$ cat config.mk
export PLATFORM = ihp-sg13g2
export DESIGN_NAME = symbol_downsampler_flat
export DESIGN_NICKNAME = d
export VERILOG_FILES = /design/src/rtl/symbol_downsampler_if.sv /design/src/rtl/symbol_downsampler.sv /design/src/flat_wrapper.sv
export SDC_FILE = /design/constraint.sdc
export NUM_CORES = 1
export LEC_CHECK = 0
export BUFFER_PORTS_ARGS = -buffer_cell sg13g2_buf_2
export CORE_AREA = 22 22 85 88
export CTS_BUF_LIST = sg13g2_buf_8
export DETAILED_ROUTE_END_ITERATION = 16
export DIE_AREA = 0 0 107 110
export HOLD_SLACK_MARGIN = 0.12
export PLACE_DENSITY = 0.63
export RECOVER_POWER = 25
export SYNTH_ARGS = -nofsm -noshare
export SYNTH_HDL_FRONTEND = slang
export SYNTH_SLANG_ARGS = --single-unit
export TNS_END_PERCENT = 10
$ cat constraint.sdc
create_clock -name clk -period 2.4 [get_ports clk]
set_input_delay 0.48 -clock clk [delete_from_list [all_inputs] [get_ports clk]]
set_output_delay 0.48 -clock clk [all_outputs]
set_load 0.005 [all_outputs]
$ cat src/rtl/symbol_downsampler_if.sv
// I/Q sample and symbol bundle for the receive decimator.
// Master drives the sample stream; slave returns symbols.
interface symbol_downsampler_if #(
  parameter int W = 4
);
  logic signed [W-1:0] iin;
  logic signed [W-1:0] qin;
  logic signed [W-1:0] idown;
  logic signed [W-1:0] qdown;
  logic                dvalid;
  logic                locked;

  modport master (
    output iin,
    output qin,
    input  idown,
    input  qdown,
    input  dvalid,
    input  locked
  );

  modport slave (
    input  iin,
    input  qin,
    output idown,
    output qdown,
    output dvalid,
    output locked
  );
endinterface

$ cat src/rtl/symbol_downsampler.sv
// Zero-stuffed I/Q decimator: acquires phase on first non-zero.
// Loss-of-lock detect under SYMBOL_DOWNSAMPLER_LOSS_DET_EN.
module symbol_downsampler #(
  parameter int DECIM      = 11,
  parameter int W          = 4,
  parameter int LOSS_COUNT = 4
) (
  input  logic                 clk,
  input  logic                 reset,
  symbol_downsampler_if.slave  bus
);

  localparam int CW = $clog2(DECIM);
  localparam logic [CW-1:0] CMAX = CW'(DECIM - 1);
  localparam logic [CW-1:0] CONE = CW'(1);

  if (DECIM < 2) begin : g_bad_decim
    $error("DECIM must be at least 2");
  end
  if (LOSS_COUNT < 1) begin : g_bad_loss
    $error("LOSS_COUNT must be at least 1");
  end

  typedef enum logic {
    SEARCH = 1'b0,
    LOCKED = 1'b1
  } state_t;

  state_t        state, state_n;
  logic [CW-1:0] cnt, cnt_n;
  logic          lock_n;
  logic          cap;
  logic          nz;
  logic          sym;

  assign nz  = (bus.iin != '0) || (bus.qin != '0);
  assign sym = (cnt == '0);

`ifdef SYMBOL_DOWNSAMPLER_LOSS_DET_EN
  localparam int ZW = $clog2(LOSS_COUNT + 1);
  localparam logic [ZW-1:0] ZLAST = ZW'(LOSS_COUNT - 1);
  localparam logic [ZW-1:0] ZONE  = ZW'(1);

  logic [ZW-1:0] zrun, zrun_n;

  // Zero-run counter of consecutive empty symbol samples
  always_ff @(posedge clk or negedge reset) begin
    if (!reset) begin
      zrun <= '0;
    end else begin
      zrun <= zrun_n;
    end
  end
`endif

  // Phase state and counter registers
  always_ff @(posedge clk or negedge reset) begin
    if (!reset) begin
      state <= SEARCH;
      cnt   <= '0;
    end else begin
      state <= state_n;
      cnt   <= cnt_n;
    end
  end

  // Next-state, phase count and capture decision
  always_comb begin
    state_n = state;
    cnt_n   = cnt;
    lock_n  = bus.locked;
    cap     = 1'b0;
`ifdef SYMBOL_DOWNSAMPLER_LOSS_DET_EN
    zrun_n  = zrun;
`endif
    unique case (state)
      SEARCH: begin
        cnt_n = '0;
        if (nz) begin
          cap     = 1'b1;
          cnt_n   = CONE;
          lock_n  = 1'b1;
          state_n = LOCKED;
        end
      end
      LOCKED: begin
        cnt_n = (cnt == CMAX) ? '0 : cnt + CONE;
        if (sym) begin
          cap = 1'b1;
`ifdef SYMBOL_DOWNSAMPLER_LOSS_DET_EN
          if (!nz) begin
            if (zrun == ZLAST) begin
              cap     = 1'b0;
              lock_n  = 1'b0;
              cnt_n   = '0;
              zrun_n  = '0;
              state_n = SEARCH;
            end else begin
              zrun_n = zrun + ZONE;
            end
          end else begin
            zrun_n = '0;
          end
`endif
        end
      end
      default: begin
        state_n = SEARCH;
        cnt_n   = '0;
        lock_n  = 1'b0;
      end
    endcase
  end

  // Registered symbol outputs, strobe and lock flag
  always_ff @(posedge clk or negedge reset) begin
    if (!reset) begin
      bus.idown  <= '0;
      bus.qdown  <= '0;
      bus.dvalid <= 1'b0;
      bus.locked <= 1'b0;
    end else begin
      bus.dvalid <= cap;
      bus.locked <= lock_n;
      if (cap) begin
        bus.idown <= bus.iin;
        bus.qdown <= bus.qin;
      end
    end
  end

endmodule

$ cat src/flat_wrapper.sv
// flat-port wrapper written by rule: the top's interface ports become plain ports
module symbol_downsampler_flat 
#(
  parameter int DECIM      = 11,
  parameter int W          = 4,
  parameter int LOSS_COUNT = 4
)
  (clk, reset, bus_iin, bus_qin, bus_idown, bus_qdown, bus_dvalid, bus_locked);
  symbol_downsampler_if #(.W(W)) bus_i ();
  input  logic clk;
  input  logic reset;
  input wire logic [$bits(bus_i.iin)-1:0] bus_iin;
  input wire logic [$bits(bus_i.qin)-1:0] bus_qin;
  output wire logic [$bits(bus_i.idown)-1:0] bus_idown;
  output wire logic [$bits(bus_i.qdown)-1:0] bus_qdown;
  output wire logic [$bits(bus_i.dvalid)-1:0] bus_dvalid;
  output wire logic [$bits(bus_i.locked)-1:0] bus_locked;
  assign bus_i.iin = bus_iin;
  assign bus_i.qin = bus_qin;
  assign bus_idown = bus_i.idown;
  assign bus_qdown = bus_i.qdown;
  assign bus_dvalid = bus_i.dvalid;
  assign bus_locked = bus_i.locked;
  symbol_downsampler #(.DECIM(DECIM), .W(W), .LOSS_COUNT(LOSS_COUNT)) u_core (.clk(clk), .reset(reset), .bus(bus_i));
endmodule
# Yosys cells after proc, flatten, opt, wreduce, memory -nomap -nowiden
# Index checks and enable logic that the tools add are counted.
# classes
addsub	1
mux	7
n_eq_ne	1
n_reduce_logical	5
n_bitwise	1
# op_table
op	count
$pmux 4 s2	1
$reduce_bool 4->1	2
$add 4x1->4 const B	1
$eq 4x4->1 const B	1
$logic_not 4->1	1
$mux 1	4
$mux 4	1
$pmux 1 s2	1
$reduce_and 2->1	1
$logic_or 1x1->1	1
$not 1->1	1
# word_totals
register_bits	15
in_bits	10

# Depth between registers and ports, before layout
# Gate-level depths: netlist of the first run.
# logic_depth
ltp_word	4
ltp_mapped	5

# Worst setup path before layout of the first run
# No wires, ideal clock.
# synth_timing
path_kind	input to register
from	input port bus_iin[0]
to	register, netlist name u_core.bus.idown[0]
setup_ns	0.124
n_path_buf	0
stages	3
slack_ns	1.252
t_arrival_ns	1.024
cell_sequence	nor4_2 > nand4_1 > nand4_1
# synth_via
elab_chain_len	4
# synth_rtl
element	line	rtl
from (decl)	flat_wrapper.sv:12	input wire logic [$bits(bus_i.iin)-1:0] bus_iin;
$reduce_bool 4->1	symbol_downsampler.sv:36	assign nz = (bus.iin != '0) || (bus.qin != '0);
$logic_or 1x1->1	symbol_downsampler.sv:36	
$mux 1	symbol_downsampler.sv:79	if (nz) begin
$pmux 1 s2	symbol_downsampler.sv:76	unique case (state)
# Parallel ways exist; a longest one is shown, timed or not.
# A chain may end at the register's enable or synchronous reset.

# Worst setup path after layout of the first run
# layout_timing
from	input port bus_iin[0]
to	register, netlist name u_core.bus.idown[3]
# layout_via
elab_chain_len	4
# layout_rtl
element	line
$reduce_bool 4->1	symbol_downsampler.sv:36
$logic_or 1x1->1	symbol_downsampler.sv:36
$mux 1	symbol_downsampler.sv:79
$pmux 1 s2	symbol_downsampler.sv:76
# No other way between the ends.

==> metrics.log, run 1 <==
[metrics] status: completed
[metrics] ant diodes: 0
[metrics] max cap viols: 0
[metrics] largest net degree at the start of global routing: 9
[metrics] clock tree sinks: 15
[metrics] Max Fanout on Critical Path: 6
[metrics] sequential share of the synthesized area: 0.5075
[metrics] flop and latch count out of synthesis: 15
[metrics] Area growth syn-to-layout: 22.06%
[metrics] number of max-fanout violations in the final report: 0
[metrics] cell area after technology mapping: 1448 µm²
[metrics] drt first pass iters: 4
[metrics] startpoint-to-endpoint class of the critical path: in -> reg
[metrics] via count of the first global-routing pass: 768
[metrics] Port Buffer Count: 19
[metrics] Placer Congestion: 0.5188
[metrics] Mapped Cells: 87
[metrics] Clk pin slew, worst setup/hold paths: 20 ps
[metrics] fill count: 255
[metrics] mean instance size in the synthesized netlist: 16.64 µm²
[metrics] count of standard-cell rows: 17
[metrics] total nets after synthesis: 97
[metrics] root buffer cell: sg13g2_buf_8
[metrics] timing startpoint of the critical path: bus_iin[0]
[metrics] worst hold slack after final layout: 286.7 ps
[metrics] worst-case headroom to the max-slew limit: 0.8952
[metrics] first-pass GRT wire length: 4773 µm
[metrics] ratio of cells with drive above 1 in the final layout: 0.2328
[metrics] IR Drop Worst-Case VDD: 4.500 mV
[metrics] HPWL reported at the end of detailed placement: 2348 µm
[metrics] endpoint class of the critical path: register
[metrics] leakage component of the power: 0.1506 µW
[metrics] least setup slack across all paths after layout: 1182 ps
[metrics] max frequency: 0.8207 GHz
[metrics] start point of the worst hold path: u_core.bus.locked
[metrics] initial core utilization: 0.3583
[metrics] CTS Hold Buffers Added: 0
[metrics] vertical die dimension: 110 µm
[metrics] post-detailed-routing wire length: 3069 µm
[metrics] antenna violations before repair: 0
[metrics] area of combinational cells with multiple inputs: 656.8 µm²
[metrics] number of I/O pins: 20
[metrics] category of the worst setup path launch point: primary input
[metrics] Post-CTS Setup Repair Bufs: 0
[metrics] power density normalized to cell area: 573.8 nW/µm²
[metrics] critical register-to-register path startpoint: u_core.state
[metrics] CTS H-Tree Depth: 2
[metrics] Crit path arrival time: 1230 ps
[metrics] warning count from the yosys run: 1
[metrics] final core utilization: 0.4374
[metrics] clock network latency to the later pin of the worst-skew pair: 140 ps
[metrics] Iter 0 DRT Violations: 93
[metrics] pre-CTS setup slack: 1051 ps
[metrics] total overflow reported by the global router: 0
[metrics] final max-slew violation count: 0
[metrics] cts bufs inserted: 5
[metrics] setup TNS: 0 ps
[metrics] DRC viols: 0
[metrics] GRT Total Usage: 0.03927
[metrics] number of distinct library cells after synthesis: 20
[metrics] average routed wire per standard cell: 26.46 µm
[metrics] die span in x: 107 µm
[metrics] area of the core region: 4041 µm²
[metrics] clock tree buffer depth: 2
[metrics] total of endpoints with negative setup slack in the final report: 0
[metrics] final net count: 127
[metrics] clock period minus final worst setup slack: 1218 ps
[metrics] area occupied by registers: 734.8 µm²
[metrics] path type of the worst min-delay path: reg -> reg
[metrics] post-cts repair resize count: 0
[metrics] final count of hold timing violations: 0
[metrics] required time reported for the critical path endpoint: 2410 ps
[metrics] Worst Max-Slew Pin Slew: 262.8 ps
[metrics] CTS tree: built
[metrics] ratio of routed vias to standard cells: 6.319
[metrics] crit share post-route: 0.5077
[metrics] Post-Route Skew: 2.144 ps
[metrics] reg-to-reg slack, setup: 1260 ps
[metrics] overall die area: 11,770 µm²
[metrics] number of tap cells inserted: 0
[metrics] vias after detailed routing: 733
[metrics] Post-DRT Antenna Nets: 0
[metrics] setup repair after global routing missed its margin: false
==> layout make-up <==
type                       instances  area share
clock buffer                       5     0.06673
timing repair buffer              28      0.1335
inverter                           3    0.009240
multi-input combinational         64      0.3717
clock inverter                     1    0.003080
sequential                        15      0.4158
==> placed cells by master (no fill, tap or decap), types with 2 or more instances in the layout <==
cell             netlist  layout
sg13g2_buf_2           2      18
sg13g2_nand2_1        17      17
sg13g2_nand4_1        16      16
sg13g2_dfrbpq_1       15      15
sg13g2_buf_1           3      10
sg13g2_nand3_1         9       9
sg13g2_buf_8           0       5
sg13g2_inv_1           3       4
sg13g2_nand2b_1        3       3
sg13g2_nor4_2          3       3
sg13g2_nor2b_1         2       2
sg13g2_o21ai_1         2       2
sg13g2_a21oi_1         2       2
sg13g2_mux2_1          2       2
sg13g2_a21o_1          2       2
==> cell usage after synthesis <==
cell type / instances / area [µm²]
sg13g2_o21ai_1: 2 / 18.14
sg13g2_a21oi_1: 2 / 18.14
sg13g2_nand2_2: 1 / 10.89
sg13g2_nand4_1: 16 / 174.2
sg13g2_nor4_2: 3 / 65.32
sg13g2_buf_1: 3 / 21.77
sg13g2_nor2_1: 1 / 7.258
sg13g2_nand3_1: 9 / 81.65
sg13g2_buf_2: 2 / 18.14
sg13g2_or4_1: 1 / 14.52
sg13g2_a21o_1: 2 / 25.40
sg13g2_nand2_1: 17 / 123.4
sg13g2_nor2b_1: 2 / 18.14
sg13g2_xnor2_1: 1 / 14.52
sg13g2_inv_1: 3 / 16.33
sg13g2_mux2_1: 2 / 36.29
sg13g2_nand3b_1: 1 / 12.70
sg13g2_dfrbpq_1: 15 / 734.8
sg13g2_and2_1: 1 / 9.072
sg13g2_nand2b_1: 3 / 27.22
==> state kept, by name, summed over array words and instances (netlist names) <==
register	cells
u_core.bus.dvalid	1
u_core.bus.idown	4
u_core.bus.locked	1
u_core.bus.qdown	4
u_core.cnt	4
u_core.state	1
==> layer usage <==
metal   track usage  up-vias  wire length [µm]
Metal1            -      384                 -
Metal5            0        -                 0
Metal4            0        0                30
Metal2      0.09273      337              1596
Metal3      0.06688       12              1443
==> cells by family (layout without fill, tap and decap cells) <==
logic type / Yosys count / after routing / share of synthesized area
AND/OR/NAND/NOR: 55 / 55 / 0.3759
flip-flops: 15 / 15 / 0.5075
buffers and inverters: 8 / 37 / 0.03885
AO/OA/AOI/OAI: 6 / 6 / 0.04261
multiplexers: 2 / 2 / 0.02506
XOR/XNOR: 1 / 1 / 0.01003
==> power by group <==
| part | internal, µW | switching [µW] |
|---|---|---|
| Combinational | 133 | 112 |
| Sequential | 485 | 59.4 |
| Clock | 154 | 71.1 |
| Total | 771 | 243 |
==> critical path, cell delays in order <==
cell and delay [ps]:
sg13g2_buf_2 70, sg13g2_nor4_2 250, sg13g2_buf_1 200, sg13g2_nand4_1 150, sg13g2_nand4_1 80
==> path summary, 6_finish.rpt <==
path	depth (start not counted)	end
max	5	u_core.bus.idown[3]
min	1	u_core.bus.locked
max reg2reg	6	u_core.bus.idown[3]
min reg2reg	1	u_core.bus.locked
max in group asynchronous	2	u_core.bus.idown[3]
min in group asynchronous	1	u_core.bus.idown[1]
==> stage by stage <==
| step | cell area (µm²) | total power (µW) | cells |
|---|---|---|---|
| finish | 1767 | 1014 | 116 |
| global placement | 1646 | 782.9 | 110 |
| floorplan | 1448 | 687.2 | 87 |
| global route | 1767 | 1071 | 116 |
| CTS | 1769 | 1025 | 116 |
| detailed placement | 1646 | 796.5 | 110 |
Power figures use the tool's default switching activity.
==> run 2: changes to the inputs <==
--- a/config.mk
+++ b/config.mk
@@ -5,13 +5,14 @@
 export SDC_FILE = /design/constraint.sdc
 export NUM_CORES = 1
 export LEC_CHECK = 0
+export ABC_AREA = 1
 export BUFFER_PORTS_ARGS = -buffer_cell sg13g2_buf_2
 export CORE_AREA = 22 22 85 88
 export CTS_BUF_LIST = sg13g2_buf_8
 export DETAILED_ROUTE_END_ITERATION = 16
 export DIE_AREA = 0 0 107 110
 export HOLD_SLACK_MARGIN = 0.12
-export PLACE_DENSITY = 0.63
+export PLACE_DENSITY = 0.58
 export RECOVER_POWER = 25
 export SYNTH_ARGS = -nofsm -noshare
 export SYNTH_HDL_FRONTEND = slang
==> constraint.sdc (replaced) <==
create_clock -name clk -period 1.2 [get_ports clk]
set_input_delay 0.24 -clock clk [delete_from_list [all_inputs] [get_ports clk]]
set_output_delay 0.24 -clock clk [all_outputs]
set_load 0.005 [all_outputs]
==> metrics.log, run 2 <==
[metrics] simple logic cell fraction of the synthesized area: 0.3105 (-0.06540)
[metrics] dominant combinational cell family by area after synthesis: simple AND/OR/NAND/NOR gates
[metrics] share of the synthesized netlist area taken by xor and xnor gates: 0 (-0.01003)
[metrics] clock network latency to the later pin of the worst-skew pair: 130 ps (about the same)
[metrics] mux share of post-synthesis cell area: 0 (-0.02506)
[metrics] Post-DRT Antenna Nets: 0 (unchanged)
[metrics] die span in x: 107 µm (unchanged)
[metrics] largest net degree at the start of global routing: 9 (unchanged)
[metrics] IR Drop Worst-Case VDD: 3.934 mV (-13%)
[metrics] startpoint-to-endpoint class of the critical path: in -> reg
[metrics] CP Capture Point: u_core.bus.idown[1]
[metrics] Worst Max-Slew Pin Slew: 220.1 ps (-42.70 ps)
[metrics] overall die area: 11,770 µm² (unchanged)
[metrics] antenna violations before repair: 0 (unchanged)
[metrics] path type of the worst min-delay path: reg -> reg
[metrics] Post-Route Skew: 1.028 ps (-1.116 ps)
[metrics] area post-placement: 1446 µm² (-12%)
[metrics] cts bufs inserted: 5 (unchanged)
[metrics] registers with the highest flip-flop counts: u_core.bus.idown x4, u_core.bus.qdown x4, u_core.cnt x4
[metrics] number of max-fanout violations in the final report: 0 (unchanged)
[metrics] max cap viols: 0 (unchanged)
[metrics] total of endpoints with negative setup slack in the final report: 0 (unchanged)
[metrics] Logic pwr share: 0.043 (-0.198)
[metrics] Mapped Cells: 79 (-9.2%)
[metrics] cell with the most instances after synthesis: sg13g2_dfrbpq_1
[metrics] vias after detailed routing: 537 (-27%)
[metrics] ratio of cells with drive above 1 in the final layout: 0.3019 (+0.06913)
[metrics] Metal4 wire len: 19 µm (-37%)
[metrics] max frequency: 1.098 GHz
[metrics] clock period minus final worst setup slack: 911.0 ps
[metrics] clock tree sinks: 15 (unchanged)
[metrics] HPWL reported at the end of detailed placement: 1855 µm (-21%)
[metrics] number of tap cells inserted: 0 (unchanged)
[metrics] warning count from the yosys run: 1 (unchanged)
[metrics] Switching Power: 159.9 µW (-34%)
[metrics] Clk pin slew, worst setup/hold paths: 20 ps (about the same)
[metrics] portion of synthesized cell area occupied by the leading cell type: 0.5769 (+0.06940)
[metrics] post-detailed-routing wire length: 2222 µm (-28%)
[metrics] initial core utilization: 0.3152 (-0.04311)
[metrics] area of all placed cells without fillers: 1562 µm² (-12%)
[metrics] timing startpoint of the critical path: bus_iin[2]
[metrics] count of standard-cell rows: 17 (unchanged)
[metrics] total overflow reported by the global router: 0 (unchanged)
[metrics] status: completed
[metrics] power density normalized to cell area: 744.6 nW/µm² (+30%)
[metrics] Post-CTS Setup Repair Bufs: 0 (unchanged)
[metrics] drt first pass iters: 4 (unchanged)
[metrics] leakage component of the power: 0.1592 µW (+5.7%)
[metrics] mean instance size in the synthesized netlist: 16.12 µm² (-3.1%)
[metrics] cells taking the most area after synthesis: sg13g2_dfrbpq_1 (58%), sg13g2_nor3_1 (7.1%), sg13g2_nor2_1 (6.3%)
[metrics] relative contribution of the clock network to total power: 0.380 (+0.158)
[metrics] Placer Congestion: 0.4748 (-8.5%)
[metrics] flop and latch count out of synthesis: 15 (unchanged)
[metrics] Pint: 1003 µW (+30%)
[metrics] setup TNS: 0 ps (unchanged)
[metrics] worst-case headroom to the max-slew limit: 0.9122 (+0.01703)
[metrics] CTS Hold Buffers Added: 0 (unchanged)
[metrics] sequential share of power: 0.577 (+0.040)
[metrics] ant diodes: 0 (unchanged)
[metrics] Crit path arrival time: 920 ps (-310 ps)
[metrics] setup repair after global routing missed its margin: false
[metrics] CTS tree: built
[metrics] clock tree buffer depth: 2 (unchanged)
[metrics] first-pass GRT wire length: 3535 µm (-26%)
[metrics] crit share post-route: 0.7592
[metrics] critical register-to-register path startpoint: u_core.cnt[0]
[metrics] top flip-flop cell by instance count after synthesis: sg13g2_dfrbpq_1
[metrics] pre-CTS setup slack: 191.6 ps (-859.6 ps)
[metrics] root buffer cell: sg13g2_buf_8
[metrics] endpoint class of the critical path: register
[metrics] fraction of power spent switching nets: 0.1375 (-0.1018)
[metrics] Metal3 WL post-DR: 942 µm (-35%)
[metrics] total nets after synthesis: 89 (-8.2%)
[metrics] area of the core region: 4041 µm² (unchanged)
[metrics] CTS H-Tree Depth: 2 (unchanged)
[metrics] ratio of routed vias to standard cells: 5.066 (-20%)
[metrics] most common cell after layout, fill and taps aside: sg13g2_buf_2
[metrics] category of the worst setup path launch point: primary input
[metrics] Critical R2R Capture: u_core.bus.idown[1]
[metrics] reg-to-reg slack, setup: 290 ps (-970 ps)
[metrics] Metal2 wire length: 1260 µm (-21%)
[metrics] Commonest cells post-synth: sg13g2_dfrbpq_1 (15), sg13g2_inv_1 (14), sg13g2_nor2_1 (11)
[metrics] compound-gate portion of the synthesized area: 0.02849 (-0.01412)
[metrics] path depth of the worst reg2reg path: 6 (unchanged)
[metrics] final max-slew violation count: 0 (unchanged)
[metrics] final net count: 117 (-7.9%)
[metrics] via count of the first global-routing pass: 597 (-22%)
[metrics] Port Buffer Count: 19 (unchanged)
[metrics] most frequent cells in the layout: sg13g2_buf_2 (18), sg13g2_inv_1 (15), sg13g2_dfrbpq_1 (15), sg13g2_nor2_1 (12), sg13g2_nor3_1 (10)
[metrics] number of I/O pins: 20 (unchanged)
[metrics] Iter 0 DRT Violations: 21 (-77%)
[metrics] Area growth syn-to-layout: 22.65%
[metrics] DRC viols: 0 (unchanged)
[metrics] final count of hold timing violations: 0 (unchanged)
[metrics] cell type with the largest total area after synthesis: sg13g2_dfrbpq_1
[metrics] GRT Total Usage: 0.02893 (-0.01033)
[metrics] least setup slack across all paths after layout: 289.0 ps (-892.6 ps)
[metrics] vertical die dimension: 110 µm (unchanged)
[metrics] required time reported for the critical path endpoint: 1210 ps (-1200 ps)
[metrics] number of distinct library cells after synthesis: 16 (-20%)
[metrics] sequential share of the synthesized area: 0.5769 (+0.06940)
[metrics] cell area after technology mapping: 1274 µm² (-12%)
[metrics] average routed wire per standard cell: 20.96 µm (-21%)
[metrics] Max Fanout on Critical Path: 5 (-1)
[metrics] post-cts repair resize count: 0 (unchanged)
## run 2: changes by cell type in the layout (fill, tap and decap cells not counted), sizes merged, moves of 6 or more
| cell | change |
|---|---|
| buf | -6 |
| inv | +12 |
| nand2 | -13 |
| nand3 | -8 |
| nand4 | -15 |
| nor2 | +15 |
| nor2b | +8 |
| nor3 | +10 |
## run 2: how the worst min path moves through the flow
stage | end | cells past startpoint | from | slack [ps]
3_5_place_dp | u_core.bus.locked | 1 | u_core.bus.locked | 280
6_report | u_core.bus.locked | 1 | u_core.bus.locked | 280
2_1_floorplan | u_core.bus.locked | 1 | u_core.bus.locked | 270
4_1_cts | u_core.bus.locked | 1 | u_core.bus.locked | 280
5_1_grt | u_core.bus.locked | 1 | u_core.bus.locked | 300
3_3_place_gp | u_core.bus.locked | 1 | u_core.bus.locked | 270
## run 2: critical path, stage by stage
cell and delay, ps:
sg13g2_buf_2 70, sg13g2_nor2_2 60, sg13g2_nand2_2 50, sg13g2_nor2_1 100, sg13g2_nor2b_2 60, sg13g2_nor2b_2 90
sg13g2_buf_1 140, sg13g2_nor2b_1 50, sg13g2_nor2_1 60
## run 2: cell type report
| type | count | area, µm² |
|---|---|---|
| fill | 280 | 2478 |
| sequential | 15 | 734.8 |
| multi-input combinational | 48 | 428.2 |
| timing repair buffer | 22 | 192.3 |
| clock buffer | 5 | 117.9 |
| inverter | 15 | 83.46 |
| clock inverter | 1 | 5.443 |
## run 2: layer usage
| layer | up-vias | GRT usage | share of wire |
|---|---|---|---|
| Metal5 | - | 0 | 0 |
| Metal4 | 0 | 0 | 0.0086 |
| Metal3 | 4 | 0.04809 | 0.42 |
| Metal2 | 223 | 0.06985 | 0.57 |
| Metal1 | 310 | - | - |
## run 2: cell families (layout without fill, tap and decap cells)
kind of cell | count (synthesis) | after routing
flip-flops | 15 | 15
AO/OA/AOI/OAI | 4 | 4
AND/OR/NAND/NOR | 44 | 44
buffers and inverters | 16 | 43
## run 2: through the flow
| step | instances | util | hold WS (ps) | power (µW) |
|---|---|---|---|---|
| floorplan | 79 | - | 270.9 | 694.9 |
| global placement | 100 | 0.3579 | 272.8 | 727.9 |
| detailed placement | 100 | 0.3579 | 275.9 | 728.4 |
| CTS | 106 | 0.3884 | 284.4 | 1174 |
| global route | 106 | 0.3866 | 301.4 | 1194 |
| finish | 106 | 0.3866 | 280.4 | 1163 |
## run 2: power by group through the flow
stage               sequential, µW  combinational (µW)  clock [µW]
CTS                            672                52.6         449
floorplan                      676                18.9           0
global route                   673                55.7         466
global placement               676                52.3           0
detailed placement             676                52.2           0
finish                         672                50.0         442
